The PDK used here is ASAP7 with modified .lib files: the timing, capacitance and power values were changed, while the .lef, .gds and wire RC files are unchanged. All results below are for the modified .lib, and differ from what the original PDK gives.

<file path="src/rtl/mem_bus_bridge.sv">
`default_nettype none
// ============================================================================
// Module      : mem_bus_bridge
// Description : Turns single-cycle MEM-stage load/store requests into a req/ack
//               handshake toward a multi-cycle data memory and stalls the
//               pipeline until each access completes. The optional access
//               timeout is built only when MEM_BUS_TIMEOUT_EN is defined.
// Revision    : 1.0 - initial release
// ============================================================================
module mem_bus_bridge #(
    parameter int ADDR_WIDTH     = 32,
    parameter int DATA_WIDTH     = 32,
    parameter int TIMEOUT_CYCLES = 255
) (
    input  logic                  clk,
    input  logic                  rst_n,
    input  logic                  mem_ren,
    input  logic                  mem_wen,
    input  logic [ADDR_WIDTH-1:0] mem_addr,
    input  logic [DATA_WIDTH-1:0] mem_dout,
    output logic [DATA_WIDTH-1:0] mem_din,
    output logic                  mem_stall,
    output logic                  mem_err,
    output logic                  bus_req,
    output logic                  bus_we,
    output logic [ADDR_WIDTH-1:0] bus_addr,
    output logic [DATA_WIDTH-1:0] bus_wdata,
    input  logic                  bus_ack,
    input  logic [DATA_WIDTH-1:0] bus_rdata
);

    typedef enum logic [1:0] {
        ST_IDLE = 2'd0,
        ST_BUSY = 2'd1,
        ST_DONE = 2'd2
    } state_t;

    state_t                  state_q,     state_d;
    logic                    bus_req_q,   bus_req_d;
    logic                    bus_we_q,    bus_we_d;
    logic [ADDR_WIDTH-1:0]   bus_addr_q,  bus_addr_d;
    logic [DATA_WIDTH-1:0]   bus_wdata_q, bus_wdata_d;
    logic [DATA_WIDTH-1:0]   mem_din_q,   mem_din_d;
    logic                    w_access;

    assign w_access = mem_ren | mem_wen;

`ifdef MEM_BUS_TIMEOUT_EN
    localparam int            C_CNT_WIDTH = 16;
    localparam logic [DATA_WIDTH-1:0] C_ERR_DATA = DATA_WIDTH'(32'hDEAD_BEEF);
    logic [C_CNT_WIDTH-1:0]   cnt_q, cnt_d;
    logic                     mem_err_q, mem_err_d;
    logic [C_CNT_WIDTH-1:0]   w_cnt_inc;
    logic                     w_timeout;

    // The count reaches TIMEOUT_CYCLES during the TIMEOUT_CYCLES-th BUSY cycle.
    assign w_cnt_inc = cnt_q + 1'b1;
    assign w_timeout = (w_cnt_inc == C_CNT_WIDTH'(TIMEOUT_CYCLES));
    assign mem_err   = mem_err_q;
`else
    logic [15:0] w_timeout_unused;
    assign w_timeout_unused = 16'(TIMEOUT_CYCLES);
    assign mem_err          = 1'b0;
`endif

    always_comb begin
        state_d     = state_q;
        bus_req_d   = bus_req_q;
        bus_we_d    = bus_we_q;
        bus_addr_d  = bus_addr_q;
        bus_wdata_d = bus_wdata_q;
        mem_din_d   = mem_din_q;
`ifdef MEM_BUS_TIMEOUT_EN
        cnt_d       = cnt_q;
        mem_err_d   = mem_err_q;
`endif
        case (state_q)
            ST_IDLE: begin
                if (w_access) begin
                    bus_addr_d  = mem_addr;
                    bus_we_d    = mem_wen;
                    bus_wdata_d = mem_dout;
                    bus_req_d   = 1'b1;
                    state_d     = ST_BUSY;
`ifdef MEM_BUS_TIMEOUT_EN
                    cnt_d       = '0;
`endif
                end
            end
            ST_BUSY: begin
                // An ack coinciding with the timeout takes priority.
                if (bus_ack) begin
                    bus_req_d = 1'b0;
                    if (!bus_we_q) begin
                        mem_din_d = bus_rdata;
                    end
                    state_d = ST_DONE;
                end
`ifdef MEM_BUS_TIMEOUT_EN
                else if (w_timeout) begin
                    bus_req_d = 1'b0;
                    if (!bus_we_q) begin
                        mem_din_d = C_ERR_DATA;
                    end
                    mem_err_d = 1'b1;
                    state_d   = ST_DONE;
                end else begin
                    cnt_d = w_cnt_inc;
                end
`endif
            end
            ST_DONE: begin
                state_d = ST_IDLE;
            end
            default: begin
                state_d   = ST_IDLE;
                bus_req_d = 1'b0;
            end
        endcase
    end

    always_ff @(posedge clk or negedge rst_n) begin
        if (!rst_n) begin
            state_q     <= ST_IDLE;
            bus_req_q   <= 1'b0;
            bus_we_q    <= 1'b0;
            bus_addr_q  <= '0;
            bus_wdata_q <= '0;
            mem_din_q   <= '0;
`ifdef MEM_BUS_TIMEOUT_EN
            cnt_q       <= '0;
            mem_err_q   <= 1'b0;
`endif
        end else begin
            state_q     <= state_d;
            bus_req_q   <= bus_req_d;
            bus_we_q    <= bus_we_d;
            bus_addr_q  <= bus_addr_d;
            bus_wdata_q <= bus_wdata_d;
            mem_din_q   <= mem_din_d;
`ifdef MEM_BUS_TIMEOUT_EN
            cnt_q       <= cnt_d;
            mem_err_q   <= mem_err_d;
`endif
        end
    end

    // DONE drops the stall so the pipeline advances on the following edge.
    assign mem_stall = ((state_q == ST_IDLE) && w_access) || (state_q == ST_BUSY);
    assign bus_req   = bus_req_q;
    assign bus_we    = bus_we_q;
    assign bus_addr  = bus_addr_q;
    assign bus_wdata = bus_wdata_q;
    assign mem_din   = mem_din_q;

endmodule
`default_nettype wire
</file>
<file path="config.mk">
export PLATFORM = asap7
export DESIGN_NAME = mem_bus_bridge
export DESIGN_NICKNAME = d
export VERILOG_FILES = /design/src/rtl/mem_bus_bridge.sv
export SDC_FILE = /design/constraint.sdc
export NUM_CORES = 1
export LEC_CHECK = 0
export ABC_CLOCK_PERIOD_IN_PS = 965
export BUFFER_PORTS_ARGS = -buffer_cell BUFx2_ASAP7_75t_R
export CAP_MARGIN = 20
export CORE_ASPECT_RATIO = 1.75
export CORE_MARGIN = 1
export CORE_UTILIZATION = 54
export CORNER = WC
export DETAILED_ROUTE_END_ITERATION = 6
export PLACE_DENSITY_LB_ADDON = 0.05
export SETUP_SLACK_MARGIN = 2.0
export SLEW_MARGIN = 20
export SYNTH_ARGS = -nofsm -noshare
export SYNTH_HDL_FRONTEND = slang
export SYNTH_SLANG_ARGS = --single-unit
export TNS_END_PERCENT = 5
export WC_NLDM_LIB_FILES = /design/modified/asap7sc7p5t_AO_RVT_SS_nldm_211120.lib /design/modified/asap7sc7p5t_INVBUF_RVT_SS_nldm_220122.lib /design/modified/asap7sc7p5t_OA_RVT_SS_nldm_211120.lib /design/modified/asap7sc7p5t_SIMPLE_RVT_SS_nldm_211120.lib /design/modified/asap7sc7p5t_SEQ_RVT_SS_nldm_220123.lib
</file>
<file path="constraint.sdc">
# times in ps, capacitances in fF
create_clock -name clk -period 965 [get_ports clk]
set_input_delay 0 -clock clk [delete_from_list [all_inputs] [get_ports clk]]
set_output_delay 0 -clock clk [all_outputs]
set_load 5 [all_outputs]
</file>
<file path="asap7_excerpts/config.mk">
# Some lines of asap7/config.mk
# A value set with ?= is a default, which the design's own settings replace.
export DONT_USE_CELLS          = *x1p*_ASAP7* *xp*_ASAP7*
export DONT_USE_CELLS          += SDF* ICG*
export MIN_ROUTING_LAYER       ?= M2
export MIN_CLK_ROUTING_LAYER   ?= M4
export MAX_ROUTING_LAYER       ?= M7
</file>
<file path="asap7_excerpts/tech.lef">
# Some lines of asap7/lef/asap7_tech_1x_201209.lef
LAYER M1
  TYPE ROUTING ;
  DIRECTION VERTICAL ;
  PITCH 0.036 ;
  WIDTH 0.018 ;
END M1
LAYER M2
  TYPE ROUTING ;
  DIRECTION HORIZONTAL ;
  WIDTH 0.018 ;
  PITCH 0.045 0.036 ;
END M2
LAYER M3
  TYPE ROUTING ;
  DIRECTION VERTICAL ;
  PITCH 0.036 ;
  WIDTH 0.018 ;
END M3
LAYER M4
  TYPE ROUTING ;
  DIRECTION HORIZONTAL ;
  PITCH 0.048 ;
  WIDTH 0.024 ;
END M4
LAYER M5
  TYPE ROUTING ;
  DIRECTION VERTICAL ;
  PITCH 0.048 ;
  WIDTH 0.024 ;
END M5
LAYER M6
  TYPE ROUTING ;
  DIRECTION HORIZONTAL ;
  PITCH 0.064 ;
  WIDTH 0.032 ;
END M6
LAYER M7
  TYPE ROUTING ;
  DIRECTION VERTICAL ;
  PITCH 0.064 ;
  WIDTH 0.032 ;
  TYPE ROUTING ;
  DIRECTION VERTICAL ;
END M7
# Some lines of asap7/lef/asap7sc7p5t_28_R_1x_220121a.lef
SITE asap7sc7p5t
  CLASS CORE ;
  SIZE 0.054 BY 0.270 ;
END asap7sc7p5t
</file>
<file path="asap7_excerpts/setRC.tcl">
# Some lines of asap7/setRC.tcl
# Resistance in kohm and capacitance in fF, per um of wire. Final timing uses extracted values instead.
set_layer_rc -layer M2 -resistance 4.62311E-02 -capacitance 1.84542E-01
set_layer_rc -layer M3 -resistance 3.63251E-02 -capacitance 1.53955E-01
set_layer_rc -layer M4 -resistance 2.03083E-02 -capacitance 1.89434E-01
set_layer_rc -layer M5 -resistance 1.93005E-02 -capacitance 1.71593E-01
set_layer_rc -layer M6 -resistance 1.18619E-02 -capacitance 1.76146E-01
set_layer_rc -layer M7 -resistance 1.25311E-02 -capacitance 1.47030E-01
set_wire_rc -signal -resistance 3.23151E-02 -capacitance 1.73323E-01
set_wire_rc -clock -resistance 5.13971E-02 -capacitance 1.44549E-01
</file>
<file path="asap7_excerpts/modified/cells.lib">
/* modified .lib (not the original values) */
/* An excerpt, not the whole library; the values are the modified ones that the flow read. It holds,
   for a selection of cell families, the type with the most instances after synthesis of the first
   run. Some cells of the worst setup path after synthesis of the first run are included. Delay
   tables are given for some arcs of that path, cut to the rows and columns near its slews and
   loads. Of an arc's conditions, only those that set its delay on the path are kept. Further tables
   are examples, with their first few index points only. All files have the units and conditions of
   the first. Everything else is left out. */
/* /design/modified/asap7sc7p5t_AO_RVT_SS_nldm_211120.lib (modified) */
library (asap7sc7p5t_AO_RVT_SS_nldm_211120) {
  delay_model : table_lookup;
  capacitive_load_unit (1,ff);
  leakage_power_unit : "1pW";
  time_unit : "1ps";
  voltage_unit : "1V";
  nom_voltage : 0.63;
  lu_table_template (delay_template_7x7_x1) {
    variable_1 : input_net_transition;
    variable_2 : total_output_net_capacitance;
  }
  power_lut_template (power_template_7x7_x1) {
    variable_1 : input_transition_time;
    variable_2 : total_output_net_capacitance;
  }
  cell (AO21x1_ASAP7_75t_R) {
    area : 0.08748;
    leakage_power () {
      value : 1531.75;
    }
    pin (Y) {
      direction : output;
      function : "(A1 * A2) + (B)";
      timing () {
        related_pin : "B";
        timing_sense : positive_unate;
        timing_type : combinational;
        when : "(!A1 * A2)";
        cell_rise (delay_template_7x7_x1) {
          index_1 ("20, 40, 80");
          index_2 ("0.72, 1.44");
          values ( \
            "23.2533, 27.8319", \
            "28.5294, 33.173", \
            "35.9139, 40.6233" \
          );
        }
      }
      internal_power () {
        related_pin : "B";
        when : "(!A1 * !A2)";
        rise_power (power_template_7x7_x1) {
          index_1 ("5, 10");
          index_2 ("0.72, 1.44, 2.88");
          values ( \
            "0.129631, 0.133883, 0.137133", \
            "0.125876, 0.130293, 0.13385" \
          );
        }
      }
    }
    pin (A1) {
      direction : input;
      capacitance : 0.720308;
    }
    pin (A2) {
      direction : input;
      capacitance : 0.739553;
    }
    pin (B) {
      direction : input;
      capacitance : 0.740797;
    }
  }
}
/* /design/modified/asap7sc7p5t_INVBUF_RVT_SS_nldm_220122.lib (modified) */
library (asap7sc7p5t_INVBUF_RVT_SS_nldm_211120) {
  lu_table_template (delay_template_7x7_x1) {
    variable_1 : input_net_transition;
    variable_2 : total_output_net_capacitance;
  }
  cell (BUFx2_ASAP7_75t_R) {
    area : 0.0729;
    leakage_power () {
      value : 1829.32;
    }
    pin (Y) {
      direction : output;
      function : "A";
    }
    pin (A) {
      direction : input;
      capacitance : 0.69897;
    }
  }
  cell (BUFx3_ASAP7_75t_R) {
    area : 0.08748;
    pin (Y) {
      direction : output;
      function : "A";
      timing () {
        related_pin : "A";
        timing_sense : positive_unate;
        timing_type : combinational;
        cell_fall (delay_template_7x7_x1) {
          index_1 ("20, 40");
          index_2 ("11.52, 23.04");
          values ( \
            "53.0616, 73.5328", \
            "60.5613, 80.8867" \
          );
        }
      }
    }
    pin (A) {
      direction : input;
      capacitance : 0.811036;
    }
  }
  cell (BUFx6f_ASAP7_75t_R) {
    area : 0.1458;
    pin (Y) {
      direction : output;
      function : "A";
      timing () {
        related_pin : "A";
        timing_sense : positive_unate;
        timing_type : combinational;
        cell_fall (delay_template_7x7_x1) {
          index_1 ("20, 40, 80");
          index_2 ("5.76, 11.52, 23.04");
          values ( \
            "34.7679, 40.8651, 51.66", \
            "42.2239, 48.2892, 59.0454", \
            "53.443, 59.8702, 70.8746" \
          );
        }
      }
    }
    pin (A) {
      direction : input;
      capacitance : 1.54455;
    }
  }
  cell (INVx1_ASAP7_75t_R) {
    area : 0.04374;
    leakage_power () {
      value : 905.162;
    }
    pin (Y) {
      direction : output;
      function : "!A";
      timing () {
        related_pin : "A";
        timing_sense : negative_unate;
        timing_type : combinational;
        cell_rise (delay_template_7x7_x1) {
          index_1 ("5, 10");
          index_2 ("0.72, 1.44, 2.88");
          values ( \
            "11.4264, 16.8168, 27.4605", \
            "13.4613, 18.8889, 29.5448" \
          );
        }
      }
    }
    pin (A) {
      direction : input;
      capacitance : 0.613492;
    }
  }
}
/* /design/modified/asap7sc7p5t_OA_RVT_SS_nldm_211120.lib (modified) */
library (asap7sc7p5t_OA_RVT_SS_nldm_211120) {
  lu_table_template (delay_template_7x7_x1) {
    variable_1 : input_net_transition;
    variable_2 : total_output_net_capacitance;
  }
  cell (OA211x2_ASAP7_75t_R) {
    area : 0.11664;
    leakage_power () {
      value : 3209.95;
    }
    pin (Y) {
      direction : output;
      function : "(A1 * B * C) + (A2 * B * C)";
      timing () {
        related_pin : "C";
        timing_sense : positive_unate;
        timing_type : combinational;
        when : "(A1 * !A2 * B)";
        cell_fall (delay_template_7x7_x1) {
          index_1 ("80, 160");
          index_2 ("1.44, 2.88");
          values ( \
            "97.4109, 105.043", \
            "128.711, 136.829" \
          );
        }
      }
    }
    pin (A1) {
      direction : input;
      capacitance : 0.592799;
    }
    pin (A2) {
      direction : input;
      capacitance : 0.630638;
    }
    pin (B) {
      direction : input;
      capacitance : 0.478074;
    }
    pin (C) {
      direction : input;
      capacitance : 0.491454;
    }
  }
}
/* /design/modified/asap7sc7p5t_SIMPLE_RVT_SS_nldm_211120.lib (modified) */
library (asap7sc7p5t_SIMPLE_RVT_SS_nldm_211120) {
  lu_table_template (delay_template_7x7_x1) {
    variable_1 : input_net_transition;
    variable_2 : total_output_net_capacitance;
  }
  power_lut_template (power_template_7x7_x1) {
    variable_1 : input_transition_time;
    variable_2 : total_output_net_capacitance;
  }
  cell (AND5x1_ASAP7_75t_R) {
    area : 0.11664;
    leakage_power () {
      value : 2214.64;
    }
    pin (Y) {
      direction : output;
      function : "(A * B * C * D * E)";
      timing () {
        related_pin : "A";
        timing_sense : positive_unate;
        timing_type : combinational;
        cell_rise (delay_template_7x7_x1) {
          index_1 ("5, 10, 20");
          index_2 ("5.76, 11.52, 23.04");
          values ( \
            "107.862, 156.221, 250.863", \
            "109.148, 157.53, 252.118", \
            "111.953, 160.342, 254.957" \
          );
        }
      }
    }
    pin (A) {
      direction : input;
      capacitance : 0.509885;
    }
    pin (B) {
      direction : input;
      capacitance : 0.459071;
    }
    pin (C) {
      direction : input;
      capacitance : 0.457668;
    }
    pin (D) {
      direction : input;
      capacitance : 0.457362;
    }
    pin (E) {
      direction : input;
      capacitance : 0.497664;
    }
  }
  cell (NOR2x1_ASAP7_75t_R) {
    area : 0.08748;
    leakage_power () {
      value : 1176.7;
    }
    pin (Y) {
      direction : output;
      function : "(!A * !B)";
      timing () {
        related_pin : "B";
        timing_sense : negative_unate;
        timing_type : combinational;
        cell_rise (delay_template_7x7_x1) {
          index_1 ("20, 40, 80");
          index_2 ("0.72, 1.44, 2.88");
          values ( \
            "15.523, 19.9723, 28.7838", \
            "19.2636, 25.2502, 34.7427", \
            "23.8913, 31.765, 44.6143" \
          );
        }
      }
      internal_power () {
        related_pin : "B";
        rise_power (power_template_7x7_x1) {
          index_1 ("5, 10");
          index_2 ("0.72, 1.44");
          values ( \
            "0.211294, 0.214369", \
            "0.205629, 0.209318" \
          );
        }
      }
    }
    pin (A) {
      direction : input;
      capacitance : 1.16585;
    }
    pin (B) {
      direction : input;
      capacitance : 1.18501;
    }
  }
  cell (OR4x2_ASAP7_75t_R) {
    area : 0.11664;
    leakage_power () {
      value : 2565.49;
    }
    pin (Y) {
      direction : output;
      function : "(A) + (B) + (C) + (D)";
      timing () {
        related_pin : "A";
        timing_sense : positive_unate;
        timing_type : combinational;
        cell_rise (delay_template_7x7_x1) {
          index_1 ("5, 10");
          index_2 ("1.44, 2.88, 5.76");
          values ( \
            "30.5088, 37.6634, 50.9459", \
            "33.0584, 40.1978, 53.4887" \
          );
        }
      }
    }
    pin (A) {
      direction : input;
      capacitance : 0.778891;
    }
    pin (B) {
      direction : input;
      capacitance : 0.715953;
    }
    pin (C) {
      direction : input;
      capacitance : 0.712608;
    }
    pin (D) {
      direction : input;
      capacitance : 0.737832;
    }
  }
  cell (TIEHIx1_ASAP7_75t_R) {
    area : 0.04374;
    leakage_power () {
      value : 2.07648;
    }
    pin (H) {
      direction : output;
      function : "1";
    }
  }
}
/* /design/modified/asap7sc7p5t_SEQ_RVT_SS_nldm_220123.lib (modified) */
library (asap7sc7p5t_SEQ_RVT_SS_nldm_220123) {
  lu_table_template (delay_template_7x7) {
    variable_1 : input_net_transition;
    variable_2 : total_output_net_capacitance;
  }
  power_lut_template (passive_power_template_7x1) {
    variable_1 : input_transition_time;
  }
  cell (DFFASRHQNx1_ASAP7_75t_R) {
    area : 0.37908;
    leakage_power () {
      value : 3563.91;
    }
    pin (QN) {
      direction : output;
      function : "IQN";
      timing () {
        related_pin : "CLK";
        timing_sense : non_unate;
        timing_type : rising_edge;
        cell_fall (delay_template_7x7) {
          index_1 ("5, 10");
          index_2 ("1.44, 2.88, 5.76");
          values ( \
            "151.59, 175.581, 210.31", \
            "154.722, 178.718, 213.423" \
          );
        }
      }
    }
    pin (CLK) {
      direction : input;
      capacitance : 0.642293;
      internal_power () {
        when : "(!D * !RESETN * !SETN * !QN)";
        rise_power (passive_power_template_7x1) {
          index_1 ("5, 10, 20");
          values ( \
            "0.267458, 0.265477, 0.26234" \
          );
        }
      }
    }
    pin (D) {
      direction : input;
      capacitance : 0.78116;
    }
    pin (RESETN) {
      direction : input;
      capacitance : 1.04196;
    }
    pin (SETN) {
      direction : input;
      capacitance : 1.51909;
    }
    ff (IQN,IQNN) {
      clear : "!SETN";
      clocked_on : "CLK";
      next_state : "!D";
      preset : "!RESETN";
    }
  }
}
</file>
The following results are with the modified .lib, not the original.
[Use of the excerpt's cells after synthesis of the first run]
Cells by type
  DFFASRHQNx1: number 100, area 37.908 um^2
  INVx1: number 100, area 4.374 um^2
  AO21x1: number 68, area 5.949 um^2
  NOR2x1: number 64, area 5.599 um^2
  AND5x1: number 32, area 3.732 um^2
  BUFx2: number 15, area 1.094 um^2
  BUFx6f: number 8, area 1.166 um^2
  BUFx3: number 8, area 0.700 um^2
  OA211x2: number 2, area 0.233 um^2
  OR4x2: number 1, area 0.117 um^2
  TIEHIx1: number 1, area 0.044 um^2
  other types (8): number 38, area 3.718 um^2
  all cells: number 437, area 64.633 um^2

[Cell delays on the worst setup path before layout of the first run]
No wires, ideal clock.
Start of the path
  kind: reg2reg
  launch clock arrival: 0.0 ps
Arcs
  DFFASRHQNx1: pins CLK -> QN, edges rise -> fall, slew at the input 0.0 ps, fanout 7, output load 4.21 fF, arc delay 188.4 ps
  OA211x2: pins C -> Y, edges fall -> fall, slew at the input 122.5 ps, fanout 3, output load 2.32 fF, arc delay 118.9 ps
  BUFx3: pins A -> Y, edges fall -> fall, slew at the input 37.0 ps, fanout 10, output load 11.77 fF, arc delay 59.9 ps
  BUFx6f: pins A -> Y, edges fall -> fall, slew at the input 49.4 ps, fanout 10, output load 11.83 fF, arc delay 51.3 ps
  NOR2x1: pins B -> Y, edges fall -> rise, slew at the input 30.0 ps, fanout 1, output load 0.74 fF, arc delay 17.5 ps
  AO21x1: pins B -> Y, edges rise -> rise, slew at the input 27.5 ps, fanout 1, output load 0.78 fF, arc delay 25.6 ps
End of the path
  arrival time: 461.6 ps
  data required time: 905.2 ps
  slack: 443.6 ps

The following results are with the modified .lib, not the original.
==> run metrics, run 1 <==
crit-path max FO 49; Clock Latency Late Sink 119 ps; Worst Hold Class in -> reg; area growth from synthesis to layout 75.52%; Max VDD drop 2.442 mV; M3 WL 1.461 mm; layout cell share with drive strength beyond 1 57.03%; Ys Warns 1; Avg WL per Cell 2.286 um; Startpoint Class flip-flop; Hold Startpoint mem_addr[24]; Clock Sinks 100; DR iter-0 viols 218; Avg Vias per Cell 6.414; vias 7710; register area share after synthesis 58.65%; Mapped Cells 437; synthesized area 64.63 sq um; Final Wtd Congestion 0.5533; M4 routed wirelength 374 um; reg-to-reg setup timing slack 211 ps; drt drc 0; Rows 53; Synth Flop Type DFFASRHQNx1; TritonCTS buffer count 9; Power per Cell Area 6856 nW/um^2; CTS tree built; antenna-violating nets left 0; initial core utilization 55.03%; CTS clk-pin slew, worst paths 64 ps; Worst Max-Slew Pin Slew 226.3 ps; Final setup viols 0; distinct cell type count after synthesis 19; final net count 1192; asr flop ratio synth 100.0%; slowest cell delay on critical path 231 ps; FF-to-FF path depth 6; period utilisation layout 78.15%; drt total wl 2.748 mm; cells along the critical path BUFx2 -> OA211x2 -> BUFx5 -> NOR2x1 -> AO21x1 -> BUFx2; Max Slew Vio Count 0; worst r2r src state_q[1]; Max Cap Viol 0; failing checks hold timing; Die X-Extent 10.27 um; Top cell by count, worst path BUFx2; DR top layer M5; #FFs+latches synth 100; worst-case clock buffer depth 2; diode count 0; pin count of the biggest net entering global routing 67; DP Wirelength 1.112 mm; Crit path arrival time 829 ps; endpoint class of the critical path flip-flop; Clock Tree Root BUFx4; Fmax achieved 1.326 GHz; Worst Hold End bus_addr[24]; Worst Clk Skew 12.80 ps; Tot GR Track Use 12.37%; H-tree Lvls 3; die height 16.47 um; max_slew headroom 29.27%; die area 169.2 sq um; CP max stage cell DFFASRHQNx1; Core ar. 117.5 sq um; design area 113.4 sq um; DP Area 84.29 sq um; first-pass GRT wire length 2.694 mm; Static Leakage 1134 nW; IO Port Bufs 199; # IOs 201; Reg-to-Reg End bus_addr[7]; total negative setup slack 0 ps; fin crit period 754.2 ps; Overflow after GRT 0; final hold vios 15; crit path buf inv count 3; Largest delay share family, worst path buffers and inverters; layout filler cell count 201; vias in the first global route 5676; Worst Hold Depth 5; Hold Slack -26.62 ps; Mapped Avg Cell Area 0.1479 sq um; drt pass-1 iters 4; DRT M2 WL 644 um; Worst EP required 1040 ps; CP Class reg -> reg; RSZ-0062 raised after global routing false; run status finished with violations
logic make-up (layout without fill, tap and decap cells):
group / after synthesis / in the layout / synth area share (%)
compound gates: 101 / 101 / 14.48
buf+inv: 133 / 693 / 11.57
flops: 100 / 100 / 58.65
other cells: 2 / 101 / 0.1353
simple gates: 101 / 101 / 15.16
synth_stat cells (2+ instances only):
cell | number | area [sq um]
INVx1 | 100 | 4.374
AND3x1 | 2 | 0.1750
AO21x2 | 30 | 3.062
NOR2x1 | 64 | 5.599
DFFASRHQNx1 | 100 | 37.91
AND5x1 | 32 | 3.732
BUFx3 | 8 | 0.6998
BUFx2 | 15 | 1.094
BUFx6f | 8 | 1.166
OA211x2 | 2 | 0.2333
AO21x1 | 68 | 5.949
per-layer routing:
layer | vias to the layer above | global-route usage, %
M2 | 3846 | 24.30
M6 | 0 | 0
M3 | 1065 | 27.41
M1 | 2592 | -
M7 | - | 0
M5 | 0 | 4.897
M4 | 207 | 3.796
timing repair:
| item | CTS | global route |
|---|---|---|
| hold endpoints to repair | 145 | 99 |
| setup buffers | 0 | 0 |
| setup endpoints to repair | 0 | 0 |
| hold buffers | 167 | 201 |
final cells by class:
class	count	area (sq um)	share of cell area, %
inverters	102	4.534	3.997
flip-flops and latches	100	37.91	33.41
repair buffers	575	42.25	37.24
clock buffers	11	1.793	1.581
clock inverters	5	0.2916	0.2570
tie cells	101	4.418	3.894
multi-input cells	202	19.16	16.89
well taps	106	3.091	2.725
power by group:
| group | total [W] | switching, W | internal (W) |
|---|---|---|---|
| Clock | 0.0000956 | 0.0000436 | 0.0000519 |
| Combinational | 0.000442 | 0.000219 | 0.000223 |
| Sequential | 0.000240 | 0.0000375 | 0.000202 |
| Total | 0.000778 | 0.000300 | 0.000477 |
state kept, by name, indices dropped and copies added (netlist names):
| signal | cells |
|---|---|
| bus_wdata | 32 |
| bus_req | 1 |
| mem_din | 32 |
| bus_we | 1 |
| state_q | 2 |
| bus_addr | 32 |
tightest hold or removal path: stages:
cell	delay, ps
BUFx2	26
BUFx2	30
BUFx2	29
AO21x1	29
BUFx2	30
layout by cell type (no fill, tap or decap), types with 2 or more instances in the layout:
cell,synthesis,routed
AO21x1,68,68
BUFx2,15,570
AO21x2,30,30
BUFx4,0,9
INVx2,1,2
AND3x1,2,2
INVx4,1,2
BUFx6f,8,2
DFFASRHQNx1,100,100
AND5x1,32,32
INVx1,100,102
BUFx5,0,2
NOR2x1,64,64
OA211x2,2,2
TIEHIx1,1,100
BUFx24,0,2
worst max-delay path by stage:
stage,startpoint,endpoint,slack (ps),cells past startpoint
2_1_floorplan,state_q[0],bus_addr[0],444,5
3_3_place_gp,state_q[1],bus_addr[2],279,4
3_5_place_dp,state_q[1],bus_addr[3],264,4
4_1_cts,state_q[1],bus_addr[3],222,5
5_1_grt,state_q[1],bus_addr[0],218,6
6_report,state_q[1],bus_addr[7],211,6
stage by stage:
stage	power, W	cells	hold WS, ps	setup WS, ps	util (%)
2_1_floorplan	0.0004837	536	-47.74	443.6	-
3_3_place_gp	0.0005753	816	-0.05136	278.7	71.76
3_5_place_dp	0.0005793	816	1.459	264.0	71.76
4_1_cts	0.0007214	999	-112.8	221.9	83.99
5_1_grt	0.0007888	1202	-28.46	218.5	96.59
6_report	0.0007778	1202	-26.62	210.8	96.59
Power figures use the tool's default switching activity.
==> run 2, diff against run 1 <==
--- a/config.mk
+++ b/config.mk
@@ -5,12 +5,12 @@
 export SDC_FILE = /design/constraint.sdc
 export NUM_CORES = 1
 export LEC_CHECK = 0
-export ABC_CLOCK_PERIOD_IN_PS = 965
+export ABC_CLOCK_PERIOD_IN_PS = 630
 export BUFFER_PORTS_ARGS = -buffer_cell BUFx2_ASAP7_75t_R
 export CAP_MARGIN = 20
 export CORE_ASPECT_RATIO = 1.75
 export CORE_MARGIN = 1
-export CORE_UTILIZATION = 54
+export CORE_UTILIZATION = 45
 export CORNER = WC
 export DETAILED_ROUTE_END_ITERATION = 6
 export PLACE_DENSITY_LB_ADDON = 0.05
==> constraint.sdc (replaced) <==
# times in ps, capacitances in fF
create_clock -name clk -period 630 [get_ports clk]
set_input_delay 0 -clock clk [delete_from_list [all_inputs] [get_ports clk]]
set_output_delay 0 -clock clk [all_outputs]
set_load 5 [all_outputs]
The following results are with the modified .lib, not the original.
==> run metrics, run 2 (synthesized netlist as in run 1, its figures left out) <==
run status finished with violations; failing checks hold timing; diode count 0 (unchanged); CP max stage cell DFFASRHQNx1; TritonCTS buffer count 9 (unchanged); Die X-Extent 11.06 um (+7.7%); Startpoint Class flip-flop; commonest non-fill, non-tap cell in the layout BUFx2; Clock Tree Root BUFx4; drt drc 0 (unchanged); Post-CTS Setup Inserts 0 (unchanged); final hold vios 26 (+11); worst r2r src state_q[1]; Crit path arrival time 596 ps (-234 ps); reg-to-reg setup timing slack 57 ps (-154 ps); DP Wirelength 1.120 mm (+0.71%); Worst Hold Depth 5 (unchanged); Worst Hold Class in -> reg; Max Slew Vio Count 0 (unchanged); area growth from synthesis to layout 77.17%; Final Wtd Congestion 0.5432 (-1.8%); IO Port Bufs 199 (unchanged); Reg-to-Reg End bus_addr[21]; pin count of the biggest net entering global routing 130 (+94%); drt pass-1 iters 4 (unchanged); slowest cell delay on critical path 167 ps (-64 ps); fin crit period 595.9 ps; final net count 1195 (+0.25%); vias in the first global route 5688 (+0.21%); FF-to-FF path depth 5 (-1); initial core utilization 45.77% (-9.3 points); layout cell share with drive strength beyond 1 57.25% (+0.22 points); vias 6666 (-14%); Top cell by count, worst path BUFx2; Rows 58 (+9.4%); CP Class reg -> out; period utilisation layout 94.58%; Worst EP required 630 ps (-410 ps); most frequent cells in the layout BUFx2, INVx1, DFFASRHQNx1, TIEHIx1, AO21x1; die height 17.85 um (+8.4%); H-tree Lvls 3 (unchanged); Avg Vias per Cell 5.495 (-14%); Final setup viols 0 (unchanged); Fmax achieved 1.678 GHz; CP endpoint mem_stall; Avg WL per Cell 1.598 um (-30%); Worst Max-Slew Pin Slew 242.9 ps (+16.56 ps); Clock Latency Late Sink 113 ps (-6 ps); Core ar. 141.2 sq um (+20%); Overflow after GRT 0 (unchanged); CTS tree built; first-pass GRT wire length 2.639 mm (-2.0%); crit-path max FO 34 (-31%); final core utilization 81.09% (-16 points); Max VDD drop 3.659 mV (+50%); drt total wl 1.938 mm (-29%); Static Leakage 1153 nW (+1.7%); worst-case clock buffer depth 2 (unchanged); Max Cap Viol 0 (unchanged); total negative setup slack 0 ps (unchanged); Clock Sinks 100 (unchanged); Worst Clk Skew 10.08 ps (-2.728 ps); CTS clk-pin slew, worst paths 59 ps (-4 ps); post-layout power 0.001178 W (+51%); Power per Cell Area 10290 nW/um^2 (+50%); endpoint class of the critical path output port; cells along the critical path BUFx2 -> INVx3 -> OR3x1 -> AND2x2 -> BUFx2; RSZ-0062 raised after global routing false; antenna-violating nets left 0 (unchanged); Tot GR Track Use 10.17% (-2.2 points); die area 197.4 sq um (+17%); DR iter-0 viols 169 (-22%); Hold Slack -25.68 ps (+0.9377 ps); Crit. Startpoint state_q[0]; # IOs 201 (unchanged); max_slew headroom 24.09% (-5.2 points)
run 2: worst max-delay path: cells and delay by family (launching register included):
family / cells / cell delay [ps]
buffers and inverters: 3 / 174
flip-flops: 1 / 167
AND/OR/NAND/NOR: 2 / 138
run 2: power breakdown:
group | switching, W | internal (W)
Clock | 0.0000626 | 0.0000992
Sequential | 0.0000474 | 0.000310
Combinational | 0.000315 | 0.000343
Total | 0.000425 | 0.000752
run 2: through the flow:
step	cells	instance area, sq um	worst slack, ps	hold WS (ps)
after CTS	1010	99.70	7.435	-113.3
final	1213	114.5	34.12	-25.68
after floorplan	536	68.96	108.6	-47.74
after detailed placement	826	84.84	118.1	12.94
after global routing	1213	114.5	13.71	-29.33
after global placement	826	84.84	124.0	12.12
run 2: final cells by class:
type                       instances  area (sq um)
multi-input combinational        202         19.16
sequential                       100         37.91
clock buffer                      12         2.231
clock inverter                     2        0.1312
fill                             622         26.71
tap                              116         3.383
inverter                         102         4.549
tie                              101         4.418
timing repair buffer             578         42.73
run 2: how the worst min path moves through the flow:
stage | from | to
3_3_place_gp | rst_n | bus_wdata[25]
4_1_cts | mem_addr[19] | bus_addr[19]
2_1_floorplan | rst_n | bus_addr[0]
3_5_place_dp | rst_n | bus_wdata[25]
5_1_grt | mem_addr[20] | bus_addr[20]
6_report | mem_addr[7] | bus_addr[7]
run 2: what timing repair did:
| action | 4_1_cts | 5_1_grt |
|---|---|---|
| setup endpoints to repair | 0 | 1 |
| hold endpoints to repair | 161 | 99 |
| hold buffers | 170 | 203 |
run 2: per-layer routing:
metal	global-route usage [%]	wire (um)	up-vias
M1	-	-	2596
M2	20.07	568	3422
M3	22.06	1045	516
M4	3.318	202	130
M5	4.346	121	2
M6	0	0	0
M7	0	0	-
==> run 3, diff against run 2 <==
--- a/config.mk
+++ b/config.mk
@@ -10,7 +10,7 @@
 export CAP_MARGIN = 20
 export CORE_ASPECT_RATIO = 1.75
 export CORE_MARGIN = 1
-export CORE_UTILIZATION = 45
+export CORE_UTILIZATION = 40
 export CORNER = WC
 export DETAILED_ROUTE_END_ITERATION = 6
 export PLACE_DENSITY_LB_ADDON = 0.05
The following results are with the modified .lib, not the original.
==> run metrics, run 3 (synthesized netlist as in run 1, its figures left out) <==
pin count of the biggest net entering global routing 73 (-44%); CTS tree built; first-pass GRT wire length 2.655 mm (+0.61%); Tot GR Track Use 9.271% (-0.90 points); endpoint class of the critical path flip-flop; Clock Sinks 100 (unchanged); Largest delay share family, worst path flip-flops; M4 routed wirelength 163 um (-19%); failing checks hold timing; crit path buf inv count 4 (+1); # IOs 201 (unchanged); Top cell by count, worst path BUFx24; antenna-violating nets left 0 (unchanged); Power per Cell Area 10090 nW/um^2 (-2.0%); Worst Max-Slew Pin Slew 222.4 ps (-20.54 ps); final worst setup slack 18.74 ps (-15.38 ps); Avg WL per Cell 1.541 um (-3.5%); DRT M2 WL 591 um (+4.0%); Core ar. 157.4 sq um (+11%); layout filler cell count 802 (+29%); max_slew headroom 30.51% (+6.4 points); DP Area 84.91 sq um (about the same); pre-CTS setup slack 88.42 ps (-29.63 ps); DR iter-0 viols 175 (+3.6%); Startpoint Class flip-flop; Worst Clk Skew 11.84 ps (+1.764 ps); run status finished with violations; worst-case clock buffer depth 2 (unchanged); Worst EP required 706 ps (+76 ps); drt total wl 1.899 mm (-2.0%); initial core utilization 41.06% (-4.7 points); most frequent cells in the layout BUFx2, INVx1, DFFASRHQNx1, TIEHIx1, AO21x1; diode count 0 (unchanged); M3 WL 1.013 mm (-3.1%); crit-path max FO 34 (unchanged); period utilisation layout 97.03% (+2.4 points); Final setup viols 0 (unchanged); Hold Slack -27.94 ps (-2.253 ps); total negative setup slack 0 ps (unchanged); die height 18.82 um (+5.4%); Max Cap Viol 0 (unchanged); Overflow after GRT 0 (unchanged); RSZ-0062 raised after global routing false; DP Wirelength 1.121 mm (about the same); Worst Hold Class in -> reg; Clock Tree Root BUFx4; Rows 61 (+5.2%); layout cell share with drive strength beyond 1 57.75% (+0.50 points); fin crit period 611.3 ps (+15.37 ps); Max Slew Vio Count 0 (unchanged); design area 116.3 sq um (+1.6%); CP max stage cell DFFASRHQNx1; vias in the first global route 5616 (-1.3%); Fmax achieved 1.636 GHz (-2.5%); slowest cell delay on critical path 193 ps (+26 ps); Clock Latency Late Sink 117 ps (+3 ps); IO Port Bufs 199 (unchanged); Post-CTS Setup Inserts 0 (unchanged); final net count 1206 (+0.92%); H-tree Lvls 3 (unchanged); Static Leakage 1177 nW (+2.1%); vias 6589 (-1.2%); area growth from synthesis to layout 79.92%; final hold vios 25 (-3.8%); Die X-Extent 11.61 um (+5.0%); post-layout power 0.001173 W (-0.44%); Crit path arrival time 687 ps (+91 ps); Final Wtd Congestion 0.5355 (-1.4%); commonest non-fill, non-tap cell in the layout BUFx2; CP Class reg -> reg; drt drc 0 (unchanged); TritonCTS buffer count 9 (unchanged); CTS clk-pin slew, worst paths 63 ps (+3 ps); cells along the critical path OA211x2 -> BUFx6f -> BUFx24 -> BUFx24 -> NOR2x1 -> AO21x1 -> BUFx2; drt pass-1 iters 3 (-1); Max VDD drop 4.846 mV (+32%); die area 218.4 sq um (+11%); Avg Vias per Cell 5.348 (-2.7%)
## run 3: power by group
group,internal [W],switching [W],total (W),leakage [nW]
combinational,0.000352,0.000312,0.000665,929
sequential,0.000310,0.0000471,0.000357,206
clock,0.0000845,0.0000666,0.000151,42.1
total,0.000746,0.000426,0.00117,1180
## run 3: per-stage QoR
| stage | cells | util [%] |
|---|---|---|
| 6_report | 1232 | 73.87 |
| 5_1_grt | 1232 | 73.87 |
| 4_1_cts | 1023 | 63.72 |
| 3_5_place_dp | 834 | 53.94 |
| 3_3_place_gp | 834 | 53.94 |
| 2_1_floorplan | 536 | - |
## run 3: final cells by class
cell class | instances | area, sq um | share of cell area, %
Multi-Input combinational cell | 202 | 19.16 | 16.47
Tie cell | 101 | 4.418 | 3.799
Sequential cell | 100 | 37.91 | 32.60
Clock inverter | 4 | 0.7582 | 0.6520
Clock buffer | 12 | 1.910 | 1.642
Timing Repair Buffer | 589 | 44.02 | 37.85
Tap cell | 122 | 3.558 | 3.059
Inverter | 102 | 4.564 | 3.924
## run 3: worst min-delay path: stages
cell	delay, ps
BUFx2	27
BUFx2	30
BUFx2	29
AO21x1	29
BUFx2	31
## run 3: path summary, 6_finish.rpt
path	startpoint	to	slack [ps]	depth (start not counted)
worst max-delay path	state_q[1]	bus_addr[30]	19	7
worst min-delay path	mem_dout[31]	bus_wdata[31]	-28	5
worst max register to register	state_q[1]	bus_addr[30]	19	7
worst min register to register	mem_din[0]	mem_din[0]	153	2
max in group asynchronous	rst_n	mem_din[14]	526	6
min in group asynchronous	rst_n	bus_addr[25]	5	6
## run 3: routing by layer
layer,GRT usage (%),up-vias,share of wire [%]
M7,0,-,0
M1,-,2620,-
M6,0,0,0
M2,18.39,3423,31
M5,4.713,0,6.9
M3,19.41,420,53
M4,3.034,126,8.6
## run 3: timing repair
item	4_1_cts	5_1_grt
endpoints found under the hold margin	164	99
setup endpoints to repair	1	1
hold buffers	173	207
cloned	0	0
